### src/rtl/muldiv_sequencer_pkg.sv
// Shared definitions for the RV32M multiply/divide sequencer: widths, ALU
// selects, funct3 codes, FSM states and small decode helpers.
package muldiv_sequencer_pkg;

    localparam int XLEN = 32;

    typedef logic [XLEN-1:0] word_t;

    // ALU select codes (shared with the decode stage)
    localparam logic [3:0] ALU_ADD = 4'b0000;
    localparam logic [3:0] ALU_SUB = 4'b0001;

    // RV32M funct3 codes handled here
    localparam logic [2:0] F3_MUL  = 3'b000;
    localparam logic [2:0] F3_DIV  = 3'b100;
    localparam logic [2:0] F3_DIVU = 3'b101;
    localparam logic [2:0] F3_REM  = 3'b110;
    localparam logic [2:0] F3_REMU = 3'b111;

    typedef enum logic [2:0] {
        ST_IDLE,
        ST_PREP,
        ST_RUN,
        ST_FIX,
        ST_DONE
    } state_t;

    // Legal codes are MUL (000) and the divide/remainder group (1xx)
    function automatic logic op_is_legal(input logic [2:0] f3);
        return (f3 == F3_MUL) || f3[2];
    endfunction

    function automatic logic op_is_signed(input logic [2:0] f3);
        return (f3 == F3_DIV) || (f3 == F3_REM);
    endfunction

    function automatic logic op_is_rem(input logic [2:0] f3);
        return (f3 == F3_REM) || (f3 == F3_REMU);
    endfunction

    // Two's-complement negation; 0x80000000 maps to itself
    function automatic word_t negate(input word_t x);
        return ~x + word_t'(1);
    endfunction

endpackage

### src/rtl/muldiv_sequencer_if.sv
// Request/response bundle between the execute stage and the sequencer.
interface muldiv_sequencer_if
    import muldiv_sequencer_pkg::*;
();
    logic       start;
    logic [2:0] op;
    word_t      rs1;
    word_t      rs2;
    logic       busy;
    logic       done;
    word_t      result;
    logic       illegal;

    modport master (
        output start, op, rs1, rs2,
        input  busy, done, result, illegal
    );

    modport slave (
        input  start, op, rs1, rs2,
        output busy, done, result, illegal
    );
endinterface

### src/rtl/muldiv_sequencer_alu.sv
// Minimal add/subtract ALU; unegative flags an unsigned borrow on subtract.
module alu_module
    import muldiv_sequencer_pkg::*;
(
    input  word_t      op1,
    input  word_t      op2,
    input  logic [3:0] sel,
    output word_t      res,
    output logic       zero,
    output logic       negative,
    output logic       unegative
);
    logic [XLEN:0] diff;

    // Select the arithmetic result and the unsigned borrow
    always_comb begin
        // NOTE: every comb output gets a default first so no latch is inferred.
        diff      = {1'b0, op1} - {1'b0, op2};
        res       = '0;
        unegative = 1'b0;
        case (sel)
            ALU_ADD: res = op1 + op2;
            ALU_SUB: begin
                res       = diff[XLEN-1:0];
                unegative = diff[XLEN];
            end
            default: ;
        endcase
    end

    assign zero     = (res == '0);
    assign negative = res[XLEN-1];

endmodule

### src/rtl/muldiv_sequencer.sv
// Multi-cycle RV32M unit (MUL/DIV/DIVU/REM/REMU): shift-add multiply and
// restoring divide, one bit per cycle through a single shared ALU.
module muldiv_sequencer
    import muldiv_sequencer_pkg::*;
(
    input  logic                clk,
    input  logic                rst,
    muldiv_sequencer_if.slave   bus
);
    state_t     state, state_nxt;
    logic [2:0] op_q;
    word_t      opa;        // multiplicand / dividend, quotient shifts in here
    word_t      opb;        // multiplier / divisor
    word_t      acc;        // product accumulator / partial remainder
    logic [4:0] cnt;
    logic       sign_a, sign_b;
    word_t      result_q;
    logic       illegal_q;

    logic       accept;
    logic       special;
    word_t      special_res;
    word_t      fix_res;
    word_t      sh;
    logic       carry, qbit;
    word_t      alu_op1, alu_op2, alu_res;
    logic [3:0] alu_sel;
    logic       alu_uneg;
    logic       alu_zero_unused, alu_negative_unused;

    assign accept = bus.start && ((state == ST_IDLE) || (state == ST_DONE));

    alu_module u_alu (
        .op1       (alu_op1),
        .op2       (alu_op2),
        .sel       (alu_sel),
        .res       (alu_res),
        .zero      (alu_zero_unused),
        .negative  (alu_negative_unused),
        .unegative (alu_uneg)
    );

    // State register
    always_ff @(posedge clk or posedge rst) begin
        if (rst) state <= ST_IDLE;
        else     state <= state_nxt;
    end

    // Next-state logic
    always_comb begin
        state_nxt = state;
        case (state)
            ST_IDLE: if (accept) state_nxt = ST_PREP;
            ST_PREP: state_nxt = special ? ST_DONE : ST_RUN;
            ST_RUN:  if (cnt == 5'd0) state_nxt = ST_FIX;
            ST_FIX:  state_nxt = ST_DONE;
            ST_DONE: state_nxt = accept ? ST_PREP : ST_IDLE;
            default: state_nxt = ST_IDLE;
        endcase
    end

    // Outputs and ALU operand steering
    always_comb begin
        bus.busy = (state == ST_PREP) || (state == ST_RUN) || (state == ST_FIX);
        bus.done = (state == ST_DONE);
        sh       = {acc[XLEN-2:0], opa[XLEN-1]};
        carry    = acc[XLEN-1];
        if (op_q == F3_MUL) begin
            alu_sel = ALU_ADD;
            alu_op1 = acc;
            alu_op2 = opb[0] ? opa : '0;
        end else begin
            alu_sel = ALU_SUB;
            alu_op1 = sh;
            alu_op2 = opb;
        end
        // With carry set the true 33-bit value exceeds any divisor, so subtract
        qbit = carry | ~alu_uneg;
    end

    // Special-case detection on the latched (pre-abs) operands
    always_comb begin
        special     = 1'b0;
        special_res = '0;
        if (!op_is_legal(op_q)) begin
            special = 1'b1;
        end else if ((op_q != F3_MUL) && (opb == '0)) begin
            special     = 1'b1;
            special_res = op_is_rem(op_q) ? opa : '1;
        end else if (op_is_signed(op_q) && (opa == 32'h8000_0000) && (opb == '1)) begin
            special     = 1'b1;
            special_res = op_is_rem(op_q) ? '0 : 32'h8000_0000;
        end
    end

    // Sign correction applied in FIX
    always_comb begin
        if (op_q == F3_MUL)
            fix_res = acc;
        else if (op_is_rem(op_q))
            fix_res = (op_is_signed(op_q) && sign_a) ? negate(acc) : acc;
        else
            fix_res = (op_is_signed(op_q) && (sign_a ^ sign_b)) ? negate(opa) : opa;
    end

    // Datapath registers
    always_ff @(posedge clk or posedge rst) begin
        // NOTE: datapath registers are reset too, so an abort leaves nothing stale behind.
        if (rst) begin
            op_q      <= '0;
            opa       <= '0;
            opb       <= '0;
            acc       <= '0;
            cnt       <= '0;
            sign_a    <= 1'b0;
            sign_b    <= 1'b0;
            result_q  <= '0;
            illegal_q <= 1'b0;
        end else begin
            // NOTE: non-blocking so every register samples pre-edge values.
            case (state)
                ST_IDLE, ST_DONE: begin
                    if (accept) begin
                        op_q      <= bus.op;
                        opa       <= bus.rs1;
                        opb       <= bus.rs2;
                        illegal_q <= 1'b0;
                    end
                end
                ST_PREP: begin
                    sign_a <= op_is_signed(op_q) & opa[XLEN-1];
                    sign_b <= op_is_signed(op_q) & opb[XLEN-1];
                    if (op_is_signed(op_q)) begin
                        opa <= opa[XLEN-1] ? negate(opa) : opa;
                        opb <= opb[XLEN-1] ? negate(opb) : opb;
                    end
                    if (special) begin
                        result_q  <= special_res;
                        illegal_q <= !op_is_legal(op_q);
                    end
                    acc <= '0;
                    cnt <= 5'd31;
                end
                ST_RUN: begin
                    cnt <= cnt - 5'd1;
                    if (op_q == F3_MUL) begin
                        acc <= alu_res;
                        opa <= opa << 1;
                        opb <= opb >> 1;
                    end else begin
                        acc <= qbit ? alu_res : sh;
                        opa <= {opa[XLEN-2:0], qbit};
                    end
                end
                ST_FIX: result_q <= fix_res;
                default: ;
            endcase
        end
    end

    assign bus.result  = result_q;
    assign bus.illegal = illegal_q;

endmodule

### src/flat_wrapper.sv
// flat-port wrapper written by rule: the top's interface ports become plain ports
module muldiv_sequencer_flat import muldiv_sequencer_pkg::*;
  (clk, rst, bus_start, bus_op, bus_rs1, bus_rs2, bus_busy, bus_done, bus_result, bus_illegal);
  muldiv_sequencer_if bus_i ();
  input  logic clk;
  input  logic rst;
  input wire logic [$bits(bus_i.start)-1:0] bus_start;
  input wire logic [$bits(bus_i.op)-1:0] bus_op;
  input wire logic [$bits(bus_i.rs1)-1:0] bus_rs1;
  input wire logic [$bits(bus_i.rs2)-1:0] bus_rs2;
  output wire logic [$bits(bus_i.busy)-1:0] bus_busy;
  output wire logic [$bits(bus_i.done)-1:0] bus_done;
  output wire logic [$bits(bus_i.result)-1:0] bus_result;
  output wire logic [$bits(bus_i.illegal)-1:0] bus_illegal;
  assign bus_i.start = bus_start;
  assign bus_i.op = bus_op;
  assign bus_i.rs1 = bus_rs1;
  assign bus_i.rs2 = bus_rs2;
  assign bus_busy = bus_i.busy;
  assign bus_done = bus_i.done;
  assign bus_result = bus_i.result;
  assign bus_illegal = bus_i.illegal;
  muldiv_sequencer u_core (.clk(clk), .rst(rst), .bus(bus_i));
endmodule
### config.mk
export PLATFORM = asap7
export DESIGN_NAME = muldiv_sequencer_flat
export DESIGN_NICKNAME = d
export VERILOG_FILES = /design/src/rtl/muldiv_sequencer_pkg.sv /design/src/rtl/muldiv_sequencer_if.sv /design/src/rtl/muldiv_sequencer_alu.sv /design/src/rtl/muldiv_sequencer.sv /design/src/flat_wrapper.sv
export SDC_FILE = /design/constraint.sdc
export NUM_CORES = 1
export LEC_CHECK = 0
export ABC_AREA = 1
export BUFFER_PORTS_ARGS = -buffer_cell BUFx4_ASAP7_75t_R
export CORE_ASPECT_RATIO = 0.75
export CORE_UTILIZATION = 31
export CORNER = WC
export DETAILED_ROUTE_END_ITERATION = 8
export SLEW_MARGIN = 25
export SYNTH_ARGS = -nofsm -noshare
export SYNTH_HDL_FRONTEND = slang
export SYNTH_SLANG_ARGS = --single-unit
### constraint.sdc
# times in ps, capacitances in fF
create_clock -name clk -period 860 [get_ports clk]
set_clock_uncertainty 10 [all_clocks]
set_input_delay 43 -clock clk [delete_from_list [all_inputs] [get_ports clk]]
set_output_delay 43 -clock clk [all_outputs]
set_load 1 [all_outputs]
; Yosys cells after proc, flatten, opt, wreduce, memory -nomap -nowiden
; Index checks and enable logic that the tools add are counted.
[word_totals]
reg_bits = 142
in_bits = 70
output_inout_bits = 35
word_cells = 118
[classes]
add_sub_neg = 6
eq_ne = 18
mux = 42
bitwise = 8
reduce_logical = 32
[ops]
columns = cell, n
row1 = $mux W32, 22
row2 = $pmux W32 S2, 3
row3 = $pmux W32 S3, 2
row4 = $add A32 B1 Y32 const B, 3
row5 = $not A32 Y32, 3
row6 = $eq A32 B32 Y1 const B, 2
row7 = $sub A32 B32 Y33, 1
row8 = $add A32 B32 Y32, 1
row9 = $logic_not A32 Y1, 1
row10 = $pmux W3 S5, 1
row11 = $eq A3 B3 Y1 const B, 4
row12 = $ne A2 B1 Y1 const B, 6
row13 = $pmux W5 S2, 1
row14 = $mux W1, 9
row15 = $mux W3, 3
row16 = $reduce_and A4 Y1, 2
row17 = $eq A3 B2 Y1 const B, 2
row18 = $logic_and A1 B1 Y1, 6
row19 = $logic_not A3 Y1, 2
row20 = $logic_or A1 B1 Y1, 6
row21 = $reduce_and A2 Y1, 3
row22 = $reduce_and A3 Y1, 2
row23 = $reduce_bool A2 Y1, 3
row24 = $reduce_bool A3 Y1, 2
row25 = other kinds (14), 16

; Longest topological paths before layout
; Gate-level depths: netlist of run 1.
[logic_depth]
ltp_word = 9
mapped_depth = 21
depth_no_buf = 17

; Hierarchy
; Synthesis of run 1 repeated with hierarchy kept, for this count alone.
[unflattened]
hier_cells = 2769
hier_area_um2 = 302.141
[by_module_without_submodules]
columns = module, n_inst, cells_each, area_each_um2, seq_area_each_um2
row1 = muldiv_sequencer, 1, 1786, 206.730, 53.829
row2 = alu_module, 1, 983, 95.412, 0.000

; Least setup slack after synthesis of run 1
; Ideal clock, no wire load.
[synth_timing]
kind = register to register
from = reg u_core.opb[0]
to = reg u_core.acc[19]
setup_time_ps = 36.5
arrival_ps = 681.1
required_ps = 813.5
path_slack_ps = 132.4
path_stages_with_launch = 17
path_buffers = 2
synth_period_minus_slack_ps = 727.6
path_cell_list = DFFASRHQNx1 > INVx1 > BUFx2 > NAND2x1 > OAI21x1 > XNOR2x2 > NAND2x1 > NOR2x1 > AND2x2 > NAND2x1 > NOR2x1 > NOR2x2 > INVx3 > BUFx6f > OAI21x1 > NOR2x1 > OAI21x1
[synth_via]
elab_chain_cells = 9
word_cells_on_any_way = 11
classes_between = add/sub (2) / mux (7) / bitwise (2)
[synth_rtl]
columns = item, line
row1 = "start, declared", muldiv_sequencer.sv:13  ; word_t opb;
row2 = "start signal, assigned", muldiv_sequencer.sv:126  ; opb <= bus.rs2;
row3 = "start signal, assigned", muldiv_sequencer.sv:135  ; opb <= opb[XLEN-1] ? negate(opb) : opb;
row4 = "start signal, assigned", muldiv_sequencer.sv:149  ; opb <= opb >> 1;
row5 = $mux W32, muldiv_sequencer.sv:71  ; alu_op2 = opb[0] ? opa : '0;
row6 = $mux W32 (*), muldiv_sequencer.sv:68  ; if (op_q == F3_MUL) begin
row7 = $sub A32 B32 Y33, muldiv_sequencer_alu.sv:18  ; diff = {1'b0, op1} - {1'b0, op2};
row8 = $mux W1, muldiv_sequencer_alu.sv:21  ; case (sel)
row9 = $not A1 Y1, muldiv_sequencer.sv:78  ; qbit = carry | ~alu_uneg;
row10 = $or A1 B1 Y1, muldiv_sequencer.sv:78
row11 = $mux W32, muldiv_sequencer.sv:151  ; acc <= qbit ? alu_res : sh;
row12 = $mux W32 (*), muldiv_sequencer.sv:146  ; if (op_q == F3_MUL) begin
row13 = $pmux W32 S2 (*), muldiv_sequencer.sv:121  ; case (state)
row14 = "end signal, assigned", muldiv_sequencer.sv:147  ; acc <= alu_res;
row15 = "end signal, assigned", muldiv_sequencer.sv:151
row16 = "end, declared", muldiv_sequencer.sv:14  ; word_t acc;
; Mark *: on every way between the ends. The rest lies on a longest branch, timed or not.
; A chain may end at the register's enable or synchronous reset.

; Worst setup path after layout of run 1
[layout_timing]
from = reg u_core.op_q[1]
to = reg u_core.acc[5]
[layout_via]
elab_chain_cells = 9
word_cells_on_any_way = 15
classes_between = add/sub (2) / eq/ne (1) / mux (8) / bitwise (2) / reduce/logical (2)
[layout_rtl]
columns = item, line
row1 = "start, declared", muldiv_sequencer.sv:11  ; logic [2:0] op_q;
row2 = "start signal, assigned", muldiv_sequencer.sv:124  ; op_q <= bus.op;
row3 = $logic_not A3 Y1 (*), "muldiv_sequencer.sv:68, muldiv_sequencer.sv:146"
row4 = $mux W32 or $mux W1 (tied branches), muldiv_sequencer.sv:68
row5 = $sub A32 B32 Y33 or $eq A4 B1 Y1 (tied branches), "muldiv_sequencer_alu.sv:18, muldiv_sequencer_alu.sv:21"
row6 = $mux W1, muldiv_sequencer_alu.sv:21
row7 = $not A1 Y1, muldiv_sequencer.sv:78
row8 = $or A1 B1 Y1, muldiv_sequencer.sv:78
row9 = $mux W32, muldiv_sequencer.sv:151
row10 = $mux W32 (*), muldiv_sequencer.sv:146
row11 = $pmux W32 S2 (*), muldiv_sequencer.sv:121
; Marks and branches as above.

==> summary.txt, run 1 <==
Status
  – Status: completed

Timing
  – Min cycle time layout: 840 ps
  – Hold Vio Cnt, Final: 0
  – Achievable Freq: 1.19 GHz
  – Setup TNS: 0 ps
  – Period Utilization, post-route: 0.977
  – RSZ-0062 raised after global routing: false
  – Final Max Tran Viols: 0
  – Relative slew slack: 0.355
  – Final setup vio count: 0
  – Measured slew at the worst slew-check pin: 206 ps

Yosys
  – Synthesized area: 287 µm²
  – Synth top area cells: DFFASRHQNx1 19%, OAI21x1 14%, NAND2x1 11%
  – Syn_area_per_cell: 0.112 µm²
  – Top_reg_cell synth: DFFASRHQNx1
  – Synthesized instance count: 2,570
  – Cell taking the most area after synthesis: DFFASRHQNx1
  – Seq cells post-synth: 142
  – Ys Warns: 1
  – Unique masters post-synth: 39
  – Async set-reset flop share out of synthesis: 1.00
  – Most frequent cell after synthesis: NAND2x1
  – Commonest cells in the netlist: 353 x NAND2x1, 336 x NOR2x1, 335 x OAI21x1
  – Post-synth top area share: 0.187
  – Post-synthesis sequential area ratio: 0.187

Clock network
  – Max Root-Sink Buffers: 2
  – Clock latency at the later pin of the worst-skew pair: 122 ps
  – CTS tree: built
  – Sinks on Clock Net: 142
  – CTS buffer count: 17
  – Clk slew on worst S/H paths: 21 ps
  – Root Buffer: BUFx8
  – CTS H-tree lvls: 4

Global route
  – GR Util M4: 0.0559
  – Global route hottest layer: M2
  – Vias in the first global route: 21.0k
  – GR Util M3: 0.178
  – First-pass GRT wire length: 13.1 mm
  – Largest net degree at the start of global routing: 52
  – GRT Total Usage: 0.102
  – GRT Residual Overflow: 0
  – M2 usage: 0.257

Finish
  – Diode count: 0
  – Total Nets Final: 2,943
  – Layout area overhead: 12.2%
  – Share of cells above drive strength 1: 0.234

Critical path
  – CP top delay family: simple AND/OR/NAND/NOR gates
  – Slowest CP cell: DFFASRHQNx1
  – Reg2Reg Depth: 14
  – Reg-to-reg endpoint: u_core.acc[5]
  – Startpoint types: flip-flop
  – R2R Path Start: u_core.op_q[1]
  – CP endpoint: u_core.acc[5]
  – R2R Setup Slk: 20 ps
  – Crit path DAT: 906 ps
  – CP bufs+invs: 3
  – Worst Path Max Fanout: 39
  – Worst path depth: 14
  – Critical Path Start: u_core.op_q[1]
  – Worst Setup End Kind: flip-flop
  – CP Class: flip-flop to flip-flop
  – CP dominant cell by count: NOR2x1
  – Slowest stage delay, CP: 121 ps
  – Critical path, cell by cell: NAND3x1 > BUFx6f > OAI21x1 > XOR2x2 > INVx1 > NAND2x1 > NOR2x1 > AND2x2 > NAND2x1 > NOR2x1 > NOR2x2 > BUFx8 > NOR2x1 > OAI22x1
  – Worst path required time: 925 ps

Placed design
  – DP HPWL: 7.50 mm
  – GP Congestion: 0.632
  – PortBufs: 104

Floorplanning
  – DIE HEIGHT: 28.4 µm
  – Core Footprint: 919 µm²
  – Die ar.: 1050 µm²
  – Initial Util: 0.312
  – Die Width: 37.1 µm
  – IO Count: 105
  – # rows: 97

Run
  – Maxcap violations: 0

Route
  – DR iter-0 viols: 517
  – 1st-pass router iterations: 4
  – Final WL: 9.03 mm
  – Post-route DRC violation count: 0
  – Via Count: 24.7k
  – Routed wire per std cell: 2.88 µm
  – Vias/cell: 7.90
  – Post-route ant nets: 0

Hold path
  – Hold Crit Class: input pin to flip-flop
-- logic make-up after synthesis --
kind of cell               share of synthesized area
AOI/OAI and AO/OA                              0.368
buffers and inverters                         0.0876
and+or+nand+nor                                0.309
xor gates and xnor gates                      0.0447
DFF                                            0.187
adders and majority gates                    0.00366
other                                       0.000152
-- through the flow --
stage	hold slack (ps)	instance area [µm²]	worst slack, ps	util	std cells
2_1_floorplan	43.6	293	130	-	2711
3_3_place_gp	71.1	309	35.1	0.336	3017
3_5_place_dp	71.9	309	23.7	0.336	3017
4_1_cts	2.25	321	16.8	0.349	3120
5_1_grt	0.0609	322	0.809	0.351	3129
6_report	4.67	322	19.5	0.351	3129
-- flip-flops by register name, summed over array words and instances, names as in the netlist --
register	count
u_core.bus.result	32
u_core.sign_b	1
u_core.sign_a	1
u_core.acc	32
u_core.cnt	5
u_core.op_q	3
u_core.opa	32
u_core.state	3
u_core.opb	32
u_core.bus.illegal	1
-- layout make-up --
class	instances	area [µm²]
Fill cell	4520	597
Multi-Input combinational cell	1978	208
Sequential cell	142	53.8
Timing Repair Buffer	293	26.4
Inverter	299	13.3
Tap cell	243	7.09
Clock buffer	23	6.31
Tie cell	142	6.21
Clock inverter	9	1.09
-- what timing repair did --
item / CTS / global route
hold buffers: 71 / 0
setup endpoints to repair: 0 / 17
resized for setup: 0 / 3
endpoints found under the hold margin: 90 / 0
setup buffers: 0 / 7
-- worst min-delay path: stages --
cell and delay, ps:
BUFx4 34, AO221x1 39, OA22x2 36
-- how the worst min path moves through the flow --
| stage | start | to | slack, ps | cells after the start |
|---|---|---|---|---|
| after floorplan | bus_op[2] | u_core.op_q[2] | 44 | 1 |
| after global placement | u_core.cnt[3] | u_core.cnt[3] | 71 | 1 |
| after detailed placement | u_core.cnt[3] | u_core.cnt[3] | 72 | 1 |
| after CTS | bus_rs1[19] | u_core.opa[19] | 2 | 3 |
| after global routing | bus_rs1[19] | u_core.opa[19] | 0.06 | 3 |
| final | bus_rs1[19] | u_core.opa[19] | 5 | 3 |
-- placed cells by master, fill, tap and decap left out, drive strengths merged --
cell | netlist | layout
OAI22 | 13 | 13
NAND2 | 359 | 359
OR2 | 8 | 8
AND3 | 57 | 57
AOI22 | 23 | 23
OA211 | 10 | 10
AND2 | 109 | 109
BUF | 150 | 316
OR3 | 40 | 40
AO21 | 154 | 154
AND5 | 8 | 8
AND4 | 13 | 13
DFFASRHQN | 142 | 142
AO32 | 19 | 19
AO221 | 26 | 26
AOI211 | 2 | 2
OAI21 | 335 | 335
TIEHI | 1 | 142
OR4 | 5 | 5
OA22 | 27 | 27
NOR2 | 338 | 338
XOR2 | 63 | 63
XNOR2 | 17 | 17
CKINVDC | 0 | 1
MAJ | 8 | 8
NOR3 | 8 | 8
INV | 299 | 307
AO22 | 3 | 3
NAND3 | 27 | 27
AOI221 | 18 | 18
OA21 | 89 | 89
AOI21 | 199 | 199
-- routing by layer --
metal	up-vias	routed length (µm)	share of wire
M1	9057	-	-
M2	13700	3550	0.39
M3	1821	3850	0.43
M4	117	1550	0.17
M5	0	83	0.0092
M6	0	0	0
M7	-	0	0
Power of run 1 is left out: the tool's default activity adds up to more than one toggle a clock period on the data nets, which glitch-free logic cannot reach.
==> run 2: changes to the inputs <==
--- a/config.mk
+++ b/config.mk
@@ -5,7 +5,6 @@
 export SDC_FILE = /design/constraint.sdc
 export NUM_CORES = 1
 export LEC_CHECK = 0
-export ABC_AREA = 1
 export BUFFER_PORTS_ARGS = -buffer_cell BUFx4_ASAP7_75t_R
 export CORE_ASPECT_RATIO = 0.75
 export CORE_UTILIZATION = 31
==> summary.txt, run 2 <==
Critical path
  – Slowest stage delay, CP: 94 ps
  – Worst path required time: 960 ps
  – CP Class: flip-flop to flip-flop
  – CP dominant cell by count: BUFx6f
  – Startpoint types: flip-flop
  – Worst Path Max Fanout: 47
  – Worst Setup End Kind: flip-flop
  – Crit path DAT: 956 ps
  – CP top delay family: compound AO/OA/AOI/OAI gates
  – Slowest CP cell: DFFASRHQNx1
  – CP bufs+invs: 3
  – Critical path, cell by cell: BUFx6f > INVx1 > BUFx6f > AND3x1 > OA31x2 > OR4x1 > AO31x2 > OA22x2 > OA221x2 > OR5x1 > AO32x1 > XNOR2x1 > AO222x2

Clock network
  – Max Root-Sink Buffers: 2
  – CTS H-tree lvls: 4
  – Clock latency at the later pin of the worst-skew pair: 128 ps
  – Clk slew on worst S/H paths: 21 ps
  – Sinks on Clock Net: 142
  – Root Buffer: BUFx8
  – CTS buffer count: 17
  – CTS tree: built

Hold path
  – Hold Crit Class: input pin to flip-flop

Placed design
  – DP HPWL: 7.11 mm
  – GP Congestion: 0.647
  – PortBufs: 104
  – Total placed cells including tap cells: 2,747
  – Post-Place Worst Slack: 23.0 ps

Yosys
  – Unique masters post-synth: 49
  – Commonest cells in the netlist: 319 x AO21x1, 188 x INVx1, 185 x BUFx2
  – Post-synth top area share: 0.199
  – Top_reg_cell synth: DFFASRHQNx1
  – Synthesized area: 270 µm²
  – Cell taking the most area after synthesis: DFFASRHQNx1
  – Ys Warns: 1
  – Post-synthesis sequential area ratio: 0.199
  – Async set-reset flop share out of synthesis: 1.00
  – Most frequent cell after synthesis: AO21x1
  – Synth top area cells: DFFASRHQNx1 20%, AO21x1 10%, BUFx2 5.0%
  – Seq cells post-synth: 142
  – Synthesized instance count: 2,332
  – Syn_area_per_cell: 0.116 µm²

Timing
  – Setup TNS: 0 ps
  – Min cycle time layout: 856 ps
  – WHS: 2.41 ps
  – Hold Vio Cnt, Final: 0
  – Final worst slack: 4.46 ps
  – Measured slew at the worst slew-check pin: 238 ps
  – RSZ-0062 raised after global routing: false
  – Relative slew slack: 0.257
  – Period Utilization, post-route: 0.995
  – Achievable Freq: 1.17 GHz
  – Final setup vio count: 0
  – Final Max Tran Viols: 0

Floorplanning
  – Initial Util: 0.313
  – # rows: 94
  – DIE HEIGHT: 27.6 µm
  – IO Count: 105
  – Die Width: 36.1 µm
  – Core Footprint: 865 µm²
  – Die ar.: 996 µm²

Power and ir drop
  – Max VDD drop: 2.33 mV
  – Pleak: 3440 nW
  – Pwr Density: 7710 nW/µm²
  – Total chip power: 2.33 mW

Global route
  – Largest net degree at the start of global routing: 76
  – First-pass GRT wire length: 13.0 mm
  – Vias in the first global route: 21.2k
  – GRT Total Usage: 0.106
  – GRT Residual Overflow: 0

Route
  – Post-route DRC violation count: 0
  – Post-route ant nets: 0
  – Via Count: 25.0k
  – Vias/cell: 8.79
  – Routed wire per std cell: 3.19 µm
  – Final WL: 9.09 mm
  – 1st-pass router iterations: 4
  – DR iter-0 viols: 730

Finish
  – Share of cells above drive strength 1: 0.355
  – Final std cells w/o fill: 2,849
  – Layout area overhead: 11.8%
  – Most common cell after layout, fill and taps aside: AO21x1
  – Total Nets Final: 2,670
  – Most frequent cells in the layout: 317 x AO21x1, 191 x BUFx2, 187 x INVx1
  – Diode count: 0

Run
  – Maxcap violations: 0

Status
  – Status: completed
## run 2: changes by cell type after synthesis, moves of 109 or more
cell and delta:
NOR2x1 -262, NAND2x1 -217, AO21x1 +165, OAI21x1 -248, AOI21x1 -110, INVx1 -109
## run 2: per-layer routing
layer | GRT usage | vias to the layer above | wire length (µm)
M5 | 0.00991 | 19 | 119
M1 | - | 8802 | -
M7 | 0 | - | 0
M2 | 0.261 | 13800 | 3350
M6 | 0.00277 | 0 | 46
M3 | 0.194 | 2209 | 4050
M4 | 0.0514 | 191 | 1530
## run 2: through the flow
stage | util | area [µm²]
3_3_place_gp | 0.334 | 289
6_report | 0.350 | 302
5_1_grt | 0.350 | 302
4_1_cts | 0.348 | 301
2_1_floorplan | - | 277
3_5_place_dp | 0.335 | 290
## run 2: tightest hold or removal path: cells and delay by family
kind,cells,cell delay (ps)
buffers and inverters,2,46
and+or+nand+nor,1,12
AOI/OAI and AO/OA,2,61
## run 2: cell families after synthesis
family / Yosys count / share of synthesized area
AOI/OAI and AO/OA: 884 / 0.371
xor gates and xnor gates: 95 / 0.0565
adders and majority gates: 42 / 0.0204
buffers and inverters: 419 / 0.0988
DFF: 142 / 0.199
other: 1 / 0.000162
and+or+nand+nor: 749 / 0.254
## run 2: layout make-up
| type | count | area (µm²) |
|---|---|---|
| clock buffer | 25 | 6.59 |
| clock inverter | 7 | 0.583 |
| fill | 4169 | 562 |
| inverter | 189 | 8.34 |
| multi-input combinational | 1770 | 190 |
| sequential | 142 | 53.8 |
| tap | 236 | 6.88 |
| tie | 142 | 6.21 |
| timing repair buffer | 338 | 30.0 |
## run 2: repair_timing
action | CTS | global route
gates resized for setup | 0 | 5
setup endpoints to repair | 0 | 9
setup buffers | 0 | 3
endpoints found under the hold margin | 105 | 4
hold buffers | 61 | 4
## run 2: where the power goes
| group | internal (mW) | switching [mW] |
|---|---|---|
| Combinational | 0.823 | 0.949 |
| Clock | 0.130 | 0.0741 |
| Sequential | 0.249 | 0.103 |
| Total | 1.20 | 1.13 |
## run 2: path summary, 6_finish.rpt
kind	cells after the start	end	slack (ps)	start
max in group asynchronous	7	u_core.opb[24]	565	rst
setup / recovery	13	u_core.acc[30]	4	u_core.opb[0]
hold reg to reg	1	u_core.bus.result[27]	73	u_core.bus.result[27]
setup reg to reg	13	u_core.acc[30]	4	u_core.opb[0]
min in group asynchronous	4	u_core.sign_b	13	rst
hold / removal	5	u_core.opb[10]	2	bus_rs2[10]
(Power assumes the default switching activity.)
==> run 3: changes to the inputs <==
--- a/config.mk
+++ b/config.mk
@@ -9,6 +9,7 @@
 export CORE_ASPECT_RATIO = 0.75
 export CORE_UTILIZATION = 31
 export CORNER = WC
+export CTS_BUF_LIST = BUFx8_ASAP7_75t_R
 export DETAILED_ROUTE_END_ITERATION = 8
 export SLEW_MARGIN = 25
 export SYNTH_ARGS = -nofsm -noshare
==> summary.txt, run 3 (same netlist as run 2, synthesis figures left out) <==
Clock network
  – Sinks on Clock Net: 142
  – CTS buffer count: 17
  – Clk slew on worst S/H paths: 26 ps
  – CTS H-tree lvls: 4
  – Clock latency at the later pin of the worst-skew pair: 102 ps
  – CTS tree: built
  – Root Buffer: BUFx8
  – Max Root-Sink Buffers: 2

Critical path
  – Startpoint types: flip-flop
  – CP Class: flip-flop to flip-flop
  – R2R Path Start: u_core.op_q[0]
  – Reg2Reg Depth: 12
  – R2R Setup Slk: 10 ps
  – Crit path DAT: 933 ps
  – Reg-to-reg endpoint: u_core.acc[30]
  – Worst Setup End Kind: flip-flop
  – CP endpoint: u_core.acc[30]
  – Worst Path Max Fanout: 34
  – Critical Path Start: u_core.op_q[0]
  – Worst path required time: 943 ps

Floorplanning
  – DIE HEIGHT: 27.6 µm
  – Die ar.: 996 µm²
  – Die Width: 36.1 µm
  – IO Count: 105
  – Initial Util: 0.313
  – # rows: 94
  – Core Footprint: 865 µm²

Route
  – Vias/cell: 8.87
  – Post-route ant nets: 0
  – Routed wire per std cell: 3.23 µm
  – Final WL: 9.06 mm
  – DR iter-0 viols: 769
  – 1st-pass router iterations: 4
  – Post-route DRC violation count: 0
  – Via Count: 24.8k

Global route
  – Largest net degree at the start of global routing: 76
  – First-pass GRT wire length: 12.9 mm
  – GRT Total Usage: 0.105
  – GRT Residual Overflow: 0
  – Vias in the first global route: 20.9k

Timing
  – RSZ-0062 raised after global routing: false
  – Achievable Freq: 1.18 GHz
  – Setup TNS: 0 ps
  – Final worst slack: 10.2 ps
  – Final setup vio count: 0
  – Measured slew at the worst slew-check pin: 236 ps
  – Period Utilization, post-route: 0.988
  – Hold Vio Cnt, Final: 0
  – Relative slew slack: 0.262
  – WHS: 5.43 ps
  – Min cycle time layout: 850 ps
  – Final Max Tran Viols: 0

Finish
  – Share of cells above drive strength 1: 0.342
  – Most common cell after layout, fill and taps aside: AO21x1
  – Diode count: 0
  – Utilization after layout: 0.342
  – Fin area: 296 µm²
  – Fill count: 4,163
  – Layout area overhead: 9.42%
  – Total Nets Final: 2,622
  – Most frequent cells in the layout: 317 x AO21x1, 189 x INVx1, 145 x AND3x1

Placed design
  – Placed cell areas: 290 µm²
  – GP Congestion: 0.647
  – DP HPWL: 7.11 mm
  – Post-Place Worst Slack: 23.0 ps
  – PortBufs: 104

Power and ir drop
  – Max VDD drop: 2.38 mV
  – Pwr Density: 7600 nW/µm²
  – Pleak: 3320 nW

Hold path
  – Min-Delay Path Depth: 4
  – Hold Crit Class: input pin to flip-flop

Status
  – Status: completed

Run
  – Maxcap violations: 0
[run 3: routing by layer]
| layer | routed length (µm) | vias to the layer above | GRT usage | part of all wire |
|---|---|---|---|---|
| M1 | - | 8706 | - | - |
| M2 | 3330 | 13700 | 0.260 | 0.37 |
| M3 | 4000 | 2240 | 0.191 | 0.44 |
| M4 | 1550 | 181 | 0.0528 | 0.17 |
| M5 | 120 | 21 | 0.0103 | 0.013 |
| M6 | 47 | 0 | 0.00277 | 0.0052 |
| M7 | 0 | - | 0 | 0 |
[run 3: worst min path at each step]
stage,startpoint,to
after global routing,bus_rs2[2],u_core.opb[2]
after CTS,bus_rs2[31],u_core.opb[31]
after global placement,u_core.bus.result[26],u_core.bus.result[26]
after detailed placement,u_core.bus.result[24],u_core.bus.result[24]
after floorplan,bus_op[0],u_core.op_q[0]
final,bus_rs2[13],u_core.opb[13]
[run 3: final cells by class]
type | count | area (µm²) | area share
Tie cell | 142 | 6.21 | 0.0210
Tap cell | 236 | 6.88 | 0.0233
Multi-Input combinational cell | 1770 | 190 | 0.642
Clock buffer | 20 | 3.50 | 0.0118
Clock inverter | 12 | 0.846 | 0.00286
Inverter | 189 | 8.34 | 0.0282
Sequential cell | 142 | 53.8 | 0.182
Timing Repair Buffer | 290 | 26.4 | 0.0893
[run 3: through the flow]
stage          total power, mW  cells
6_report                  2.25   2801
5_1_grt                   2.31   2801
4_1_cts                   2.22   2792
3_5_place_dp              2.09   2747
3_3_place_gp              2.07   2743
2_1_floorplan             1.78   2473
[run 3: what timing repair did]
action                     4_1_cts  5_1_grt
hold endpoints to repair        53        5
setup endpoints to repair        0        7
hold buffers                    13        5
resized for setup                0        2
setup buffers                    0        2
[run 3: where the power goes]
group | switching [mW] | total (mW) | internal (mW)
logic | 0.947 | 1.77 | 0.819
registers | 0.103 | 0.351 | 0.248
clock network | 0.0636 | 0.129 | 0.0654
[run 3: critical path, stage by stage, from the launching register on]
cell and delay [ps]:
DFFASRHQNx1 121, BUFx5 86, AND4x1 67, AO21x1 44
XNOR2x2 77, OR2x2 50, OR2x2 42, OA21x2 42
OA221x2 60, OR5x1 71, AO32x1 54, XNOR2x1 33
AO222x2 63
